[config.mk]
export PLATFORM = ihp-sg13g2
export DESIGN_NAME = reg_bank_sh
export DESIGN_NICKNAME = d
export VERILOG_FILES = /design/src/rtl/reg_bank_sh.sv
export SDC_FILE = /design/constraint.sdc
export NUM_CORES = 1
export LEC_CHECK = 0
export ABC_AREA = 1
export ABC_CLOCK_PERIOD_IN_PS = 900
export BUFFER_PORTS_ARGS = -buffer_cell sg13g2_buf_4
export CORE_ASPECT_RATIO = 0.6
export CORE_MARGIN = 22
export CORE_UTILIZATION = 52
export DETAILED_ROUTE_END_ITERATION = 8
export PLACE_DENSITY = 0.85
export SLEW_MARGIN = 25
export SYNTH_ARGS = -nofsm -noshare
export SYNTH_HDL_FRONTEND = slang
export SYNTH_SLANG_ARGS = --single-unit
[constraint.sdc]
create_clock -name clk -period 0.9 [get_ports clk]
set_input_delay 0.045 -clock clk [delete_from_list [all_inputs] [get_ports clk]]
set_output_delay 0.045 -clock clk [all_outputs]
set_load 0.02 [all_outputs]
[src/rtl/reg_bank_sh.sv]
// reg_bank_sh: configuration register bank with optional shadow/commit
// double-buffering, sticky per-register write lock, registered read-back
// port and a one-cycle write/lock error pulse.
module reg_bank_sh #(
  parameter int              DW      = 8,
  parameter int              NREG    = 3,
  parameter int              AW      = 2,
  parameter bit              SHADOW  = 1'b1,
  parameter logic [DW-1:0]   RST_VAL = '0
) (
  input  logic               clk,
  input  logic               rst,
  input  logic               my_wr,
  input  logic [AW-1:0]      wr_addr,
  input  logic [DW-1:0]      Data,
  input  logic               lock,
  input  logic               commit,
  input  logic               rd_en,
  input  logic [AW-1:0]      rd_addr,
  output logic [DW-1:0]      rd_data,
  output logic               rd_valid,
  output logic [NREG*DW-1:0] regs_flat,
  output logic [NREG-1:0]    locked,
  output logic               wr_err
);

  // Address decode shared by the write and lock paths
  logic                w_wr_in_range;
  logic                w_rd_in_range;
  logic [NREG-1:0]     w_wr_sel;
  logic                w_tgt_locked;
  logic                w_wr_ok;
  logic                w_lock_ok;
  logic                w_err_next;
  logic [DW-1:0]       w_rd_terms [NREG];
  logic [DW-1:0]       w_rd_word;

  logic [DW-1:0]       r_rd_data;
  logic                r_rd_valid;
  logic                r_wr_err;

  assign w_wr_in_range = (int'(wr_addr) < NREG);
  assign w_rd_in_range = (int'(rd_addr) < NREG);

  // Lock status is checked against the pre-edge state, so a lock arriving
  // together with a write never blocks that write.
  assign w_tgt_locked = |(w_wr_sel & locked);
  assign w_wr_ok      = my_wr && w_wr_in_range && !w_tgt_locked;
  assign w_lock_ok    = lock && w_wr_in_range;
  assign w_err_next   = (my_wr && !w_wr_ok) || (lock && !w_wr_in_range);

  generate
    for (genvar gi = 0; gi < NREG; gi++) begin : g_reg
      logic [DW-1:0] r_active;
      logic [DW-1:0] r_shadow;
      logic          r_locked;
      logic          w_wr_hit;
      logic          w_lk_hit;

      assign w_wr_sel[gi] = (wr_addr == AW'(gi));
      assign w_wr_hit     = w_wr_ok && w_wr_sel[gi];
      assign w_lk_hit     = w_lock_ok && w_wr_sel[gi];

      // Per-register shadow/active/lock update; reset discards pending shadows
      always_ff @(posedge clk) begin
        if (!rst) begin
          r_active <= RST_VAL;
          r_shadow <= RST_VAL;
          r_locked <= 1'b0;
        end else begin
          if (SHADOW) begin
            if (w_wr_hit) begin
              r_shadow <= Data;
            end
            // Write+lock on this register pushes the new value straight to
            // active so the frozen value is the one just written.
            if (w_wr_hit && w_lk_hit) begin
              r_active <= Data;
            end else if (commit) begin
              r_active <= r_shadow;
            end
          end else begin
            if (w_wr_hit) begin
              r_active <= Data;
            end
          end
          if (w_lk_hit) begin
            r_locked <= 1'b1;
          end
        end
      end

      assign regs_flat[gi*DW +: DW] = r_active;
      assign locked[gi]             = r_locked;
      assign w_rd_terms[gi]         = (rd_addr == AW'(gi)) ? r_active : '0;
    end
  endgenerate

  // Read mux: one-hot terms OR'ed together; out-of-range addresses give zero
  always_comb begin
    w_rd_word = '0;
    for (int i = 0; i < NREG; i++) begin
      w_rd_word = w_rd_word | w_rd_terms[i];
    end
    if (!w_rd_in_range) begin
      w_rd_word = '0;
    end
  end

  // Registered read port and error pulse
  always_ff @(posedge clk) begin
    if (!rst) begin
      r_rd_data  <= '0;
      r_rd_valid <= 1'b0;
      r_wr_err   <= 1'b0;
    end else begin
      r_rd_valid <= rd_en;
      if (rd_en) begin
        r_rd_data <= w_rd_word;
      end
      r_wr_err <= w_err_next;
    end
  end

  assign rd_data  = r_rd_data;
  assign rd_valid = r_rd_valid;
  assign wr_err   = r_wr_err;

endmodule
[ihp-sg13g2_excerpts/config.mk]
# Excerpt of ihp-sg13g2/config.mk
# The design's config.mk overrides what is set with ?=.
export DONT_USE_CELLS += \
sg13g2_lgcp_1 \
sg13g2_sighold \
sg13g2_slgcp_1 \
sg13g2_dfrbp_2
export CORE_MARGIN ?= 17.5
export PLACE_DENSITY ?= 0.65
export MIN_ROUTING_LAYER    ?= Metal2
export MAX_ROUTING_LAYER    ?= Metal5
[ihp-sg13g2_excerpts/tech.lef]
# Excerpt of ihp-sg13g2/lef/sg13g2_tech.lef
LAYER Metal1
  TYPE ROUTING ;
  DIRECTION HORIZONTAL ;
  PITCH 0.42 ;
  WIDTH 0.16 ;
END Metal1
LAYER Metal2
  TYPE ROUTING ;
  DIRECTION VERTICAL ;
  PITCH 0.48 ;
  WIDTH 0.20 ;
END Metal2
LAYER Metal3
  TYPE ROUTING ;
  DIRECTION HORIZONTAL ;
  PITCH 0.42 ;
  WIDTH 0.20 ;
END Metal3
LAYER Metal4
  TYPE ROUTING ;
  DIRECTION VERTICAL ;
  PITCH 0.48 ;
  WIDTH 0.20 ;
END Metal4
LAYER Metal5
  TYPE ROUTING ;
  DIRECTION HORIZONTAL ;
  PITCH 0.42 ;
  WIDTH 0.20 ;
END Metal5
# Excerpt of ihp-sg13g2/lef/sg13g2_stdcell.lef
SITE CoreSite
  CLASS CORE ;
  SIZE 0.48 BY 3.78 ;
END CoreSite
[ihp-sg13g2_excerpts/setRC.tcl]
# Excerpt of ihp-sg13g2/setRC.tcl
# kohm/um and pF/um, for estimates until the routed wires are extracted.
set_layer_rc -layer Metal2 -resistance 2.53519E-03 -capacitance 1.69121E-04
set_layer_rc -layer Metal3 -resistance 1.54329E-03 -capacitance 1.82832E-04
set_layer_rc -layer Metal4 -resistance 6.31424E-04 -capacitance 1.66454E-04
set_layer_rc -layer Metal5 -resistance 6.84051E-04 -capacitance 8.57431E-05
set_wire_rc -signal -resistance 2.07259E-03 -capacitance 1.73072E-04
set_wire_rc -clock -resistance 2.48603E-03 -capacitance 1.44812E-04
[ihp-sg13g2_excerpts/cells.lib]
/* Parts of the Liberty data used for synthesis and timing (excerpt, values as in the source). It
   holds, for a selection of cell families, the type with the most total area after synthesis of the
   first run. It also covers part of the worst setup path after layout of the first run. Delay
   tables are given for some arcs of that path, cut to the rows and columns near its slews and
   loads. Further tables are examples, with their first few index points only. Other cells,
   attributes and tables are omitted. */
/* ihp-sg13g2/lib/sg13g2_stdcell_typ_1p20V_25C.lib */
library (sg13g2_stdcell_typ_1p20V_25C) {
  delay_model : table_lookup;
  capacitive_load_unit (1,pf);
  leakage_power_unit : "1pW";
  time_unit : "1ns";
  voltage_unit : "1V";
  nom_temperature : 25;
  nom_voltage : 1.2;
  operating_conditions (sg13g2_stdcell_typ_1p20V_25C) {
    process : 1;
    temperature : 25;
    voltage : 1.2;
  }
  power_lut_template (POWER_7x7ds1) {
    variable_1 : input_transition_time;
    variable_2 : total_output_net_capacitance;
  }
  lu_table_template (TIMING_DELAY_7x7ds1) {
    variable_1 : input_net_transition;
    variable_2 : total_output_net_capacitance;
  }
  power_lut_template (passive_POWER_7x1ds1) {
    variable_1 : input_transition_time;
  }
  cell (sg13g2_buf_8) {
    area : 23.5872;
    pin (X) {
      direction : "output";
      function : "A";
      max_capacitance : 2.4;
      timing () {
        related_pin : "A";
        timing_sense : positive_unate;
        timing_type : combinational;
        cell_rise (TIMING_DELAY_7x7ds1) {
          index_1 ("0.0186, 0.0966, 0.174");
          index_2 ("0.001, 0.1872");
          values ( \
            "0.0558704, 0.128711", \
            "0.0936785, 0.167695", \
            "0.118276, 0.194256" \
          );
        }
      }
    }
    pin (A) {
      direction : "input";
      capacitance : 0.00856578;
    }
  }
  cell (sg13g2_dfrbpq_1) {
    area : 48.9888;
    cell_leakage_power : 510.516;
    pin (Q) {
      direction : "output";
      function : "IQ";
      max_capacitance : 0.3;
    }
    pin (CLK) {
      direction : "input";
      capacitance : 0.00276968;
      internal_power () {
        rise_power (passive_POWER_7x1ds1) {
          index_1 ("0.0186, 0.0966");
          values ( \
            "0.0110468, 0.0106605" \
          );
        }
      }
    }
    pin (D) {
      direction : "input";
      capacitance : 0.00141962;
    }
    pin (RESET_B) {
      direction : "input";
      capacitance : 0.00508666;
    }
    ff (IQ,IQN) {
      clear : "RESET_B'";
      clocked_on : "CLK";
      next_state : "D";
    }
  }
  cell (sg13g2_inv_4) {
    area : 10.8864;
    pin (Y) {
      direction : "output";
      function : "!(A)";
      max_capacitance : 1.2;
      timing () {
        related_pin : "A";
        timing_sense : negative_unate;
        timing_type : combinational;
        cell_rise (TIMING_DELAY_7x7ds1) {
          index_1 ("0.0186, 0.0966");
          index_2 ("0.001, 0.0936");
          values ( \
            "0.01671, 0.0844096", \
            "0.031066, 0.126824" \
          );
        }
      }
    }
    pin (A) {
      direction : "input";
      capacitance : 0.0112211;
    }
  }
  cell (sg13g2_nand2_1) {
    area : 7.2576;
    cell_leakage_power : 81.2456;
    pin (Y) {
      direction : "output";
      function : "!(A*B)";
      max_capacitance : 0.3;
      internal_power () {
        related_pin : "B";
        rise_power (POWER_7x7ds1) {
          index_1 ("0.0186, 0.0966, 0.174");
          index_2 ("0.001, 0.0234, 0.039");
          values ( \
            "0.00191815, 0.00206323, 0.00203896", \
            "0.00176814, 0.00192937, 0.00193448", \
            "0.00188254, 0.00186873, 0.00190522" \
          );
        }
      }
    }
    pin (A) {
      direction : "input";
      capacitance : 0.00288593;
    }
    pin (B) {
      direction : "input";
      capacitance : 0.00297812;
    }
  }
  cell (sg13g2_nand3_1) {
    area : 9.072;
    pin (Y) {
      direction : "output";
      function : "!(A*B*C)";
      max_capacitance : 0.3;
      timing () {
        related_pin : "A";
        timing_sense : negative_unate;
        timing_type : combinational;
        cell_fall (TIMING_DELAY_7x7ds1) {
          index_1 ("0.0186, 0.0966");
          index_2 ("0.001, 0.0234, 0.039");
          values ( \
            "0.0439296, 0.180243, 0.273306", \
            "0.0694206, 0.217081, 0.310674" \
          );
        }
      }
    }
    pin (A) {
      direction : "input";
      capacitance : 0.00287977;
    }
    pin (B) {
      direction : "input";
      capacitance : 0.00300949;
    }
    pin (C) {
      direction : "input";
      capacitance : 0.00297917;
    }
  }
  cell (sg13g2_nor2_1) {
    area : 7.2576;
    cell_leakage_power : 82.9235;
    pin (Y) {
      direction : "output";
      function : "!(A+B)";
      max_capacitance : 0.3;
    }
    pin (A) {
      direction : "input";
      capacitance : 0.00304068;
    }
    pin (B) {
      direction : "input";
      capacitance : 0.00291906;
    }
  }
  cell (sg13g2_o21ai_1) {
    area : 9.072;
    pin (Y) {
      direction : "output";
      function : "!((A1+A2)*B1)";
      max_capacitance : 0.3;
      timing () {
        related_pin : "A2";
        timing_sense : negative_unate;
        timing_type : combinational;
        cell_rise (TIMING_DELAY_7x7ds1) {
          index_1 ("0.0186, 0.0966");
          index_2 ("0.001, 0.0234");
          values ( \
            "0.0584838, 0.216364", \
            "0.0878974, 0.251992" \
          );
        }
      }
    }
    pin (A1) {
      direction : "input";
      capacitance : 0.00337155;
    }
    pin (A2) {
      direction : "input";
      capacitance : 0.0033406;
    }
    pin (B1) {
      direction : "input";
      capacitance : 0.00320963;
    }
  }
}
== Word-level counts from Yosys, hierarchy flattened ==
Index checks and enable logic that the tools add are counted.
Word-level totals
  register bits after elaboration: 61
  bits in latches: 0
  RAM bits: 0
  ROM bits: 0
  input port bits: 18
  output and inout port bits: 37
  word-level logic and storage cells: 55
  memories: 0
Cells by class
  $add $sub $neg: 0
  multiply operators: 0
  div/mod/pow operators: 0
  $lt $le $gt $ge: 2
  eq/ne operators: 4
  shift-type cells: 0
  mux-type cells: 10
  bitwise logic cells: 3
  reductions and logical operators: 24
Operators with widths (count)
  8-bit 2-to-1 mux: 10
  8-bit bitwise OR: 2
  1-bit logical AND: 14
  2-bit nonzero test: 3
  2-bit by 1-bit == test with 1-bit output, second input constant: 2
  2-bit == test, second input constant: 2
  2-bit logical NOT: 2
  2-bit < comparator, second input constant: 2
  3-bit AND: 1
  1-bit logical NOT: 3
  3-bit OR reduction: 1
  1-bit logical OR: 1

== Depth between registers and ports, before layout ==
Gate-level depths: netlist of the first run.
  depth after elaboration: 8
  mapped depth: 12
  gate-level depth less buffers: 8

== Worst setup path before layout of the first run ==
No wires, ideal clock.
  path type: register to register
  start point: register g_reg[1].r_locked
  end point: register g_reg[1].r_shadow[5]
  library setup time: 0.118 ns
  arrival time: 0.894 ns
  required time: 0.782 ns
  slack: -0.112 ns
  stages on the path, launching flop included: 11
  path buffers: 3
  period minus slack after synthesis: 1.012 ns
  cell sequence: dfrbpq_1 o21ai_1 nand3_1 nor2b_2 buf_8 nand3_1 buf_4 buf_8 nand2b_2 nand2_2 nor2_2
Between the ends
  cells in the longest elaborated chain, start to end: 5
Ends and longest elaborated chain
  from (decl): line 56  | logic r_locked;
  from (signal assigned): line 69  | r_locked <= 1'b0;
  from (signal assigned): line 88  | r_locked <= 1'b1;
  3-bit AND: line 47  | assign w_tgt_locked = |(w_wr_sel & locked);
  3-bit OR reduction: line 47
  1-bit logical NOT: line 48  | assign w_wr_ok = my_wr && w_wr_in_range && !w_tgt_locked;
  1-bit logical AND: line 48
  1-bit logical AND: line 61  | assign w_wr_hit = w_wr_ok && w_wr_sel[gi];
  to (signal assigned): line 73  | r_shadow <= Data;
  to (decl): line 55  | logic [DW-1:0] r_shadow;
Every way passes these cells.
A chain may end at the register's enable or synchronous reset.

== Worst setup path in the final report of the first run ==
  start point: register g_reg[1].r_locked
  end point: register g_reg[2].r_shadow[6]
Between the ends
  cells in the longest elaborated chain, start to end: 5
Ends and longest elaborated chain (line)
  3-bit AND: 47
  3-bit OR reduction: 47
  1-bit logical NOT: 48
  1-bit logical AND: 48
  1-bit logical AND: 61
  to (signal assigned): 73
  to (decl): 55
Every way passes these cells.

== Use of the excerpt's cells after synthesis of the first run ==
Cells by type
  dfrbpq_1: count 61, area 2988.3 um2
  nand2_1: count 75, area 544.3 um2
  nand3_1: count 52, area 471.7 um2
  nor2_1: count 59, area 428.2 um2
  buf_8: count 7, area 165.1 um2
  o21ai_1: count 9, area 81.6 um2
  inv_4: count 4, area 43.5 um2
  types not in the excerpt (19): count 149, area 1498.7 um2
  total: count 416, area 6221.6 um2

== Cell delays on the worst setup path of the routed design of the first run ==
Loads are pin plus wire capacitance. Wire resistance can move a delay away from a plain table lookup.
Launch
  path type: register to register
  clock arrival at the launching flip-flop: 0.2864 ns
Arc by arc
  dfrbpq_2: timing arc CLK->Q, transitions rise->fall, input wire delay 0.0000 ns, input slew 0.0274 ns, fanout 3, load 0.0111 pF, arc delay 0.1848 ns
  o21ai_1: timing arc A2->Y, transitions fall->rise, input wire delay 0.0001 ns, input slew 0.0306 ns, fanout 1, load 0.0037 pF, arc delay 0.0821 ns
  nand3_1: timing arc A->Y, transitions rise->fall, input wire delay 0.0000 ns, input slew 0.0745 ns, fanout 2, load 0.0090 pF, arc delay 0.1135 ns
  nor2b_2: timing arc A->Y, transitions fall->rise, input wire delay 0.0001 ns, input slew 0.1007 ns, fanout 3, load 0.0136 pF, arc delay 0.0937 ns
  buf_2: timing arc A->X, transitions rise->rise, input wire delay 0.0001 ns, input slew 0.0830 ns, fanout 1, load 0.0130 pF, arc delay 0.1055 ns
  buf_8: timing arc A->X, transitions rise->rise, input wire delay 0.0003 ns, input slew 0.0392 ns, fanout 3, load 0.0357 pF, arc delay 0.0794 ns
  nand2_2: timing arc A->Y, transitions rise->fall, input wire delay 0.0005 ns, input slew 0.0310 ns, fanout 2, load 0.0246 pF, arc delay 0.0844 ns
  inv_4: timing arc A->Y, transitions fall->rise, input wire delay 0.0003 ns, input slew 0.0878 ns, fanout 8, load 0.0528 pF, arc delay 0.0808 ns
  nor2_2: timing arc B->Y, transitions rise->fall, input wire delay 0.0005 ns, input slew 0.0717 ns, fanout 1, load 0.0083 pF, arc delay 0.0462 ns
  nor3_2: timing arc B->Y, transitions fall->rise, input wire delay 0.0001 ns, input slew 0.0320 ns, fanout 1, load 0.0062 pF, arc delay 0.0922 ns
At the end point
  arrival time: 1.2510 ns
  required time: 1.0594 ns
  slack: -0.1916 ns

==> results.toml, run 1 <==
[logic_synthesis]
postSynth.topFlopCell = "dfrbpq_1"
yosysWarningCount = 1
yosysMostFrequentCell = "nand2_1"
synthDominantAreaCellType = "dfrbpq_1"
netlist_top_cells_area = "dfrbpq_1 48%, nand2_1 8.7%, nand3_1 7.6%, nor2_1 6.9%, nor2b_1 3.5%"
syn-instance-count = 416
synthTopCellsByCount = "75 x nand2_1, 61 x dfrbpq_1, 59 x nor2_1, 52 x nand3_1, 24 x nor2b_1"
post_synth_instance_area_um2 = 6220
yosysTopAreaCellShare_pct = 48.0
synth.yosys.seq_area_share_pct = 48.0
flip_flop_and_latch_count_after_synthesis = 61
ys_types = 26
postSynthAreaPerCell_um2 = 15.0

[floorplan]
placeableCoreArea_um2 = 11700
floorplan.die_area_um2 = 23800
floorplan.die.width_um = 185
floorplan.die.height_um = 129
tapcell_cnt = 0
io-pin-count = 55
floorplan.initialDensity_pct = 53.0
row_count = 22

[drt]
number_of_remaining_drc_errors = 0
vias = 3374
post_drt_antenna_nets = 0
vias_cell = 5.55
first_iter_violations = 231
drt_pre_antenna_iters = 5
detail_route.wirelength_mm = 15.0
wl_per_cell_um = 24.7

[job]
max-cap-violations = 0

[timing]
relSlewSlack_pct = 91.4
tightestPinTransition_ns = 0.215
unrepaired_setup_endpoints_after_global_routing = "yes"
hold_violations = 0
final.period_utilization_pct = 121
finalClockSkew_ns = 0.00613
maxSlewViolCount = 0
timing.final.crit_period_ns = 1.09
fanout_violations = 1
fmaxAchievable_mhz = 916
postLayoutSetupSlackWorst_ns = -0.192
finalSetupViolCount = 48

[global_route]
first_global_vias = 3432
global_route_wire_length_before_repair_mm = 22.7
antenna_found_initial = 0
combined_global_route_utilization_of_all_metal_layers_pct = 8.66
grt-ovfl-total = 0
grt_start_max_net_pins = 17

[setup_path]
critPathArrivalTime_ns = 1.25
cpPeakStageDelay_ns = 0.18
worst-endpoint-required_ns = 1.06
end_kind = "flip-flop"
crit_path_max_fanout = 8
cp.buffers_inverters = 3
critPathTopFamily = "simple AND/OR/NAND/NOR gates"
critical_path_class = "reg2reg"
timing.critical_path.from_type = "flip-flop"
cell_type_of_the_slowest_stage_on_the_worst_timing_path = "dfrbpq_2"
crit_chain = "o21ai_1 -> nand3_1 -> nor2b_2 -> buf_2 -> buf_8 -> nand2_2 -> inv_4 -> nor2_2 -> nor3_2"

[clocking]
tritoncts = "built"
clkSinkCount = 61
worstSkewPairLatency_ns = 0.29
maximum_level_of_the_cts_h_tree = 4
cts_made_buffers = 17
clk_pin_slew_ns = 0.03
ctsRootBufferMaster = "buf_8"
cts_max_path_buffers = 2

[placement]
dpl.cell_count = 558
place.detailed.hpwl_mm = 11.0
preCtsSetupSlack_ns = -0.155
placed_cell_area_um2 = 7570
buffer_ports.inserted = 54
globalplace.congestion = 0.530

[final_layout]
stdcell_area_um2 = 9080
antenna-diode-count = 0
n_fill_cell = 437
area.growth.synth_to_final_pct = 46.0
drive_gt1_share_pct = 33.9
num-nets-final = 613
final_cell_count_no_fill = 608

[worst_hold_path]
hold_path.class = "in2reg"

[status]
outcome = "finished with violations"
violated_checks = "max-fanout violations, negative setup slack"

[power]
p_leak_nw = 257
vdd_ir_drop_max_v = 0.0146
power-per-cell-area_nw_per_um2 = 935
==> report_power, final <==
part / switching [mW] / total, mW / internal [mW]
Sequential: 0.0564 / 3.88 / 3.82
Combinational: 0.402 / 0.741 / 0.338
Clock: 1.06 / 3.88 / 2.81
==> cell families after synthesis <==
kind of cell    Yosys count  synth area share, %
flops                    61                 48.0
other cells               1                0.117
simple gates            270                 36.9
buf+inv                  49                 9.27
compound gates           35                 5.63
==> area by class of cell <==
type                       instances  area (µm²)  share of cell area (%)
timing repair buffer             128        1680                    18.5
clock buffer                      29         836                    9.21
tie                               61         443                    4.87
clock inverter                     3        16.3                   0.180
multi-input combinational        305        2970                    32.7
sequential                        61        2990                    33.0
inverter                          21         143                    1.58
==> metrics by stage <==
step                      setup TNS (ns)  power (mW)  hold WS (ns)  util (%)
after floorplan                    -1.62        4.26         0.155         -
after global placement             -4.00        4.50         0.206      64.5
after detailed placement           -4.84        4.51         0.209      64.5
after CTS                          -5.62        8.49       0.00586      75.7
after global routing              -10.27        8.74        0.0192      77.4
final                              -7.04        8.49        0.0217      77.4
==> tightest hold or removal path: cells and delay by family <==
family / cells / cell delay, ns
buffers and inverters: 2 / 0.12
AO/OA/AOI/OAI: 1 / 0.06
AND/OR/NAND/NOR: 1 / 0.05
==> sequential cells by signal, indices dropped and copies added (netlist names) <==
| signal | count |
|---|---|
| g.r_active | 24 |
| g.r_locked | 3 |
| g.r_shadow | 24 |
| rd_data | 8 |
| rd_valid | 1 |
| wr_err | 1 |
==> path summary, 6_finish.rpt <==
path | start | endpoint | slack (ns) | depth (start not counted)
setup / recovery | g_reg[1].r_locked$_SDFFE_PN0P_ | g_reg[2].r_shadow[6]$_SDFFE_PN0P_ | -0.19 | 9
hold / removal | lock | wr_err$_SDFF_PN0_ | 0.02 | 4
setup reg to reg | g_reg[1].r_locked$_SDFFE_PN0P_ | g_reg[2].r_shadow[6]$_SDFFE_PN0P_ | -0.19 | 9
hold reg to reg | g_reg[0].r_shadow[1]$_SDFFE_PN0P_ | g_reg[0].r_shadow[1]$_SDFFE_PN0P_ | 0.31 | 2
==> layer usage <==
| layer | share of wire, % | wire length, µm | global-route usage, % |
|---|---|---|---|
| Metal3 | 48 | 7250 | 14.8 |
| Metal5 | 0.027 | 4 | 0 |
| Metal4 | 5.1 | 758 | 0.335 |
| Metal2 | 47 | 6990 | 20.2 |
==> cells in the final DEF, fill, tap and decap left out, drive strengths merged <==
cell / n
nor2: 63
tiehi: 61
dfrbpq: 61
nand4: 3
nand3: 52
inv: 24
nor3: 20
nand2: 91
nand2b: 8
nor2b: 25
nor4: 8
a21oi: 26
buf: 143
o21ai: 9
dlygate4sd3: 14
==> repair_timing <==
| item | CTS | global route |
|---|---|---|
| cloned | 0 | 0 |
| setup buffers | 2 | 4 |
| hold buffers | 14 | 0 |
| pin swaps | 10 | 18 |
| hold endpoints to repair | 29 | 0 |
| resized for setup | 48 | 36 |
| setup endpoints to repair | 48 | 48 |
No activity file was read; power rests on OpenSTA's default activity.
==> run 2, diff against run 1 <==
--- a/config.mk
+++ b/config.mk
@@ -7,12 +7,12 @@
 export LEC_CHECK = 0
 export ABC_AREA = 1
 export ABC_CLOCK_PERIOD_IN_PS = 900
-export BUFFER_PORTS_ARGS = -buffer_cell sg13g2_buf_4
 export CORE_ASPECT_RATIO = 0.6
 export CORE_MARGIN = 22
-export CORE_UTILIZATION = 52
+export CORE_UTILIZATION = 56
 export DETAILED_ROUTE_END_ITERATION = 8
-export PLACE_DENSITY = 0.85
+export DONT_BUFFER_PORTS = 1
+export PLACE_DENSITY = 0.84
 export SLEW_MARGIN = 25
 export SYNTH_ARGS = -nofsm -noshare
 export SYNTH_HDL_FRONTEND = slang
==> results.toml, run 2 (same netlist as run 1, synthesis figures left out) <==
[clocking]
cts_made_buffers = 17
clk_pin_slew_ns = 0.03
ctsRootBufferMaster = "buf_4"
worstSkewPairLatency_ns = 0.33
cts_max_path_buffers = 2
maximum_level_of_the_cts_h_tree = 4
clkSinkCount = 61
tritoncts = "built"

[timing]
timing.final.crit_period_ns = 1.13
tightestPinTransition_ns = 0.479
fmaxAchievable_mhz = 887
finalClockSkew_ns = 0.00400
fanout_violations = 2
final.period_utilization_pct = 125
finalSetupViolCount = 48
maxSlewViolCount = 0
postLayoutSetupSlackWorst_ns = -0.227
relSlewSlack_pct = 80.9
unrepaired_setup_endpoints_after_global_routing = "yes"
final_worst_hold_slack_ns = -0.200
totalNegativeSetupSlack_ns = -9.08
hold_violations = 14

[setup_path]
crit_chain = "o21ai_1 -> nand3_1 -> nor2b_2 -> buf_2 -> buf_8 -> buf_16 -> nand3_1 -> nand2_1 -> a21oi_1"
critPathArrivalTime_ns = 1.34
end_kind = "flip-flop"
crit_top_cell = "nand3_1"
crit_path_max_fanout = 7
timing.critical_path.from_type = "flip-flop"
timing.reg2reg.setup_slack_ns = -0.23
cpPeakStageDelay_ns = 0.19
cell_type_of_the_slowest_stage_on_the_worst_timing_path = "dfrbpq_2"
critical_path_class = "reg2reg"
cp.buffers_inverters = 3
worst-endpoint-required_ns = 1.11
critPathTopFamily = "simple AND/OR/NAND/NOR gates"

[status]
outcome = "finished with violations"
violated_checks = "negative hold slack, max-fanout violations, negative setup slack"

[drt]
vias = 3257
wl_per_cell_um = 26.6
routedLengthmetal2_mm = 7.48
route.metal3.wl_mm = 7.08
metal4RoutedLength_um = 679
number_of_remaining_drc_errors = 0
first_iter_violations = 265
drt_pre_antenna_iters = 4
top_layer_used = "Metal4"
detail_route.wirelength_mm = 15.2
post_drt_antenna_nets = 0
vias_cell = 5.68

[job]
max-cap-violations = 0

[floorplan]
tapcell_cnt = 0
floorplan.die_area_um2 = 22600
floorplan.die.height_um = 126
floorplan.die.width_um = 180
io-pin-count = 55
placeableCoreArea_um2 = 10800
row_count = 21
floorplan.initialDensity_pct = 57.7

[placement]
globalplace.congestion = 0.512
buffer_ports.inserted = 0
place.detailed.hpwl_mm = 11.1

[final_layout]
area.growth.synth_to_final_pct = 31.0
layout_commonest_cell = "nand2_1"
commonest_non_fill_non_tap_cells_in_the_layout = "65 x nand2_1, 61 x tiehi, 55 x dfrbpq_1"
num-nets-final = 578
drive_gt1_share_pct = 22.3
antenna-diode-count = 0

[power]
power.total_mw = 6.89
p_leak_nw = 221
vdd_ir_drop_max_v = 0.0111
power-per-cell-area_nw_per_um2 = 846

[global_route]
antenna_found_initial = 0
combined_global_route_utilization_of_all_metal_layers_pct = 9.07
grt-ovfl-total = 0
first_global_vias = 3322
global_route_wire_length_before_repair_mm = 23.1
grt_start_max_net_pins = 26

[worst_hold_path]
hold_path.class = "in2reg"
-- run 2: cell count changes in the layout (fill, tap and decap cells not counted), sizes merged --
cell | before | now
dlygate4sd3 | 14 | 19
buf | 143 | 101
dlygate4sd2 | 0 | 2
-- run 2: per-layer routing --
| layer | up-vias | GRT usage, % |
|---|---|---|
| Metal5 | - | 0 |
| Metal4 | 0 | 0.0814 |
| Metal3 | 111 | 15.3 |
| Metal2 | 1504 | 21.8 |
| Metal1 | 1642 | - |
-- run 2: worst paths after layout --
check,from,to,cells past startpoint
min,rst,g_reg[1].r_shadow[3]$_SDFFE_PN0P_,2
min reg2reg,g_reg[2].r_shadow[4]$_SDFFE_PN0P_,g_reg[2].r_shadow[4]$_SDFFE_PN0P_,2
max reg2reg,g_reg[1].r_locked$_SDFFE_PN0P_,g_reg[2].r_active[0]$_SDFFE_PN0P_,9
max,g_reg[1].r_locked$_SDFFE_PN0P_,g_reg[2].r_active[0]$_SDFFE_PN0P_,9
-- run 2: layout make-up --
type / instances / area [µm²]
Clock buffer: 29 / 479
Clock inverter: 3 / 16.3
Fill cell: 480 / 2630
Inverter: 21 / 145
Multi-Input combinational cell: 305 / 2820
Sequential cell: 61 / 3000
Tie cell: 61 / 443
Timing Repair Buffer: 93 / 1250
-- run 2: report_power, final --
group | internal [mW] | total (mW) | switching, mW
clock | 1.50 | 2.38 | 0.880
combinational | 0.278 | 0.615 | 0.337
sequential | 3.82 | 3.90 | 0.0843
total | 5.59 | 6.89 | 1.30
-- run 2: metrics by stage --
stage,setup slack [ns],std cells,instance area (µm²),util [%]
after floorplan,-0.111,476,6670,-
after global placement,-0.163,505,6790,63.0
after detailed placement,-0.219,505,6790,63.0
after CTS,-0.185,566,7850,72.8
after global routing,-0.290,573,8150,75.6
final,-0.227,573,8150,75.6
-- run 2: timing repair --
item | 4_1_cts | 5_1_grt
setup buffers | 9 | 5
hold endpoints to repair | 61 | 38
resized for setup | 22 | 49
hold buffers | 20 | 2
pin swaps | 12 | 8
setup endpoints to repair | 48 | 52
==> run 3, diff against run 2 <==
--- a/config.mk
+++ b/config.mk
@@ -6,13 +6,11 @@
 export NUM_CORES = 1
 export LEC_CHECK = 0
 export ABC_AREA = 1
-export ABC_CLOCK_PERIOD_IN_PS = 900
 export CORE_ASPECT_RATIO = 0.6
-export CORE_MARGIN = 22
-export CORE_UTILIZATION = 56
+export CORE_UTILIZATION = 30
 export DETAILED_ROUTE_END_ITERATION = 8
 export DONT_BUFFER_PORTS = 1
-export PLACE_DENSITY = 0.84
+export PLACE_DENSITY = 0.53
 export SLEW_MARGIN = 25
 export SYNTH_ARGS = -nofsm -noshare
 export SYNTH_HDL_FRONTEND = slang
==> results.toml, run 3 (same netlist as run 1, synthesis figures left out) <==
[power]
power-per-cell-area_nw_per_um2 = 992
vdd_ir_drop_max_v = 0.0274
p_leak_nw = 793

[global_route]
antenna_found_initial = 0
combined_global_route_utilization_of_all_metal_layers_pct = 6.81
grt-ovfl-total = 0
grt_start_max_net_pins = 19
global_route_wire_length_before_repair_mm = 23.9
first_global_vias = 3343

[final_layout]
layout.core_utilization_pct = 41.9
area.growth.synth_to_final_pct = 36.9
antenna-diode-count = 0
layout_commonest_cell = "nand2_1"
commonest_non_fill_non_tap_cells_in_the_layout = "62 x nand2_1, 61 x tiehi, 56 x dfrbpq_1"
drive_gt1_share_pct = 26.6
num-nets-final = 572

[placement]
globalplace.congestion = 0.471
place.detailed.hpwl_mm = 11.4
buffer_ports.inserted = 0

[timing]
finalSetupViolCount = 48
final.period_utilization_pct = 124
relSlewSlack_pct = 90.7
unrepaired_setup_endpoints_after_global_routing = "yes"
fmaxAchievable_mhz = 899
postLayoutSetupSlackWorst_ns = -0.212
maxSlewViolCount = 0
final_worst_hold_slack_ns = -0.166
tightestPinTransition_ns = 0.232
finalClockSkew_ns = 0.00707
fanout_violations = 1
timing.final.crit_period_ns = 1.11
totalNegativeSetupSlack_ns = -8.47
hold_violations = 16

[worst_hold_path]
hold_path.class = "in2reg"

[setup_path]
timing.critical_path.from_type = "flip-flop"
end_kind = "flip-flop"
critPathArrivalTime_ns = 1.29
crit_path_max_fanout = 4
critical_path_class = "reg2reg"
worst-endpoint-required_ns = 1.08

[floorplan]
floorplan.die.width_um = 221
tapcell_cnt = 0
row_count = 29
floorplan.die.height_um = 147
floorplan.die_area_um2 = 32400
placeableCoreArea_um2 = 20300
floorplan.initialDensity_pct = 30.6
io-pin-count = 55

[drt]
drt_pre_antenna_iters = 4
post_drt_antenna_nets = 0
detail_route.wirelength_mm = 16.1
vias_cell = 5.62
first_iter_violations = 154
vias = 3186
wl_per_cell_um = 28.5
number_of_remaining_drc_errors = 0

[status]
violated_checks = "negative hold slack, max-fanout violations, negative setup slack"
outcome = "finished with violations"

[job]
max-cap-violations = 0

[clocking]
tritoncts = "built"
cts_max_path_buffers = 2
cts_made_buffers = 17
worstSkewPairLatency_ns = 0.30
maximum_level_of_the_cts_h_tree = 4
clk_pin_slew_ns = 0.03
ctsRootBufferMaster = "buf_8"
clkSinkCount = 61
-- run 3: worst max-delay path: stages, from the launching register on --
cell and delay, ns:
dfrbpq_2 0.19, o21ai_1 0.09, nand3_1 0.12, nor2b_2 0.10, buf_2 0.10, buf_2 0.08
nand2_2 0.10, buf_2 0.12, nor2_1 0.06, nor3_1 0.04
-- run 3: layer usage --
layer	vias to the layer above	wire length (µm)	GRT usage, %
Metal1	1632	-	-
Metal2	1489	7100	14.0
Metal3	63	8720	13.2
Metal4	2	305	0
Metal5	-	4	0
-- run 3: cell type report --
class / count / area [µm²]
Multi-Input combinational cell: 305 / 2920
Fill cell: 1259 / 11800
Sequential cell: 61 / 3000
Clock buffer: 29 / 836
Tie cell: 61 / 443
Clock inverter: 3 / 16.3
Inverter: 21 / 145
Timing Repair Buffer: 87 / 1160
-- run 3: metrics by stage --
stage,std cells,setup WS (ns),instance area (µm²),power (mW)
floorplan,476,-0.111,6670,4.26
global placement,500,-0.194,6750,4.34
detailed placement,500,-0.208,6750,4.34
CTS,565,-0.174,8240,8.43
global route,567,-0.304,8510,8.71
finish,567,-0.212,8510,8.44
-- run 3: path summary, 6_finish.rpt --
check,startpoint,slack (ns),to,depth (start not counted)
min,rst,-0.17,g_reg[1].r_shadow[5]$_SDFFE_PN0P_,2
min reg2reg,g_reg[2].r_shadow[1]$_SDFFE_PN0P_,0.31,g_reg[2].r_shadow[1]$_SDFFE_PN0P_,2
max reg2reg,g_reg[1].r_locked$_SDFFE_PN0P_,-0.21,g_reg[0].r_shadow[5]$_SDFFE_PN0P_,9
max,g_reg[1].r_locked$_SDFFE_PN0P_,-0.21,g_reg[0].r_shadow[5]$_SDFFE_PN0P_,9
-- run 3: timing repair --
item	in CTS	in global routing
pin swaps	9	17
endpoints found under the hold margin	52	16
hold buffers	20	1
setup buffers	13	3
setup endpoints to repair	48	52
resized for setup	44	48
-- run 3: report_power, final --
part | internal, mW | switching, mW
clock network | 2.82 | 1.11
logic | 0.276 | 0.327
registers | 3.82 | 0.0945
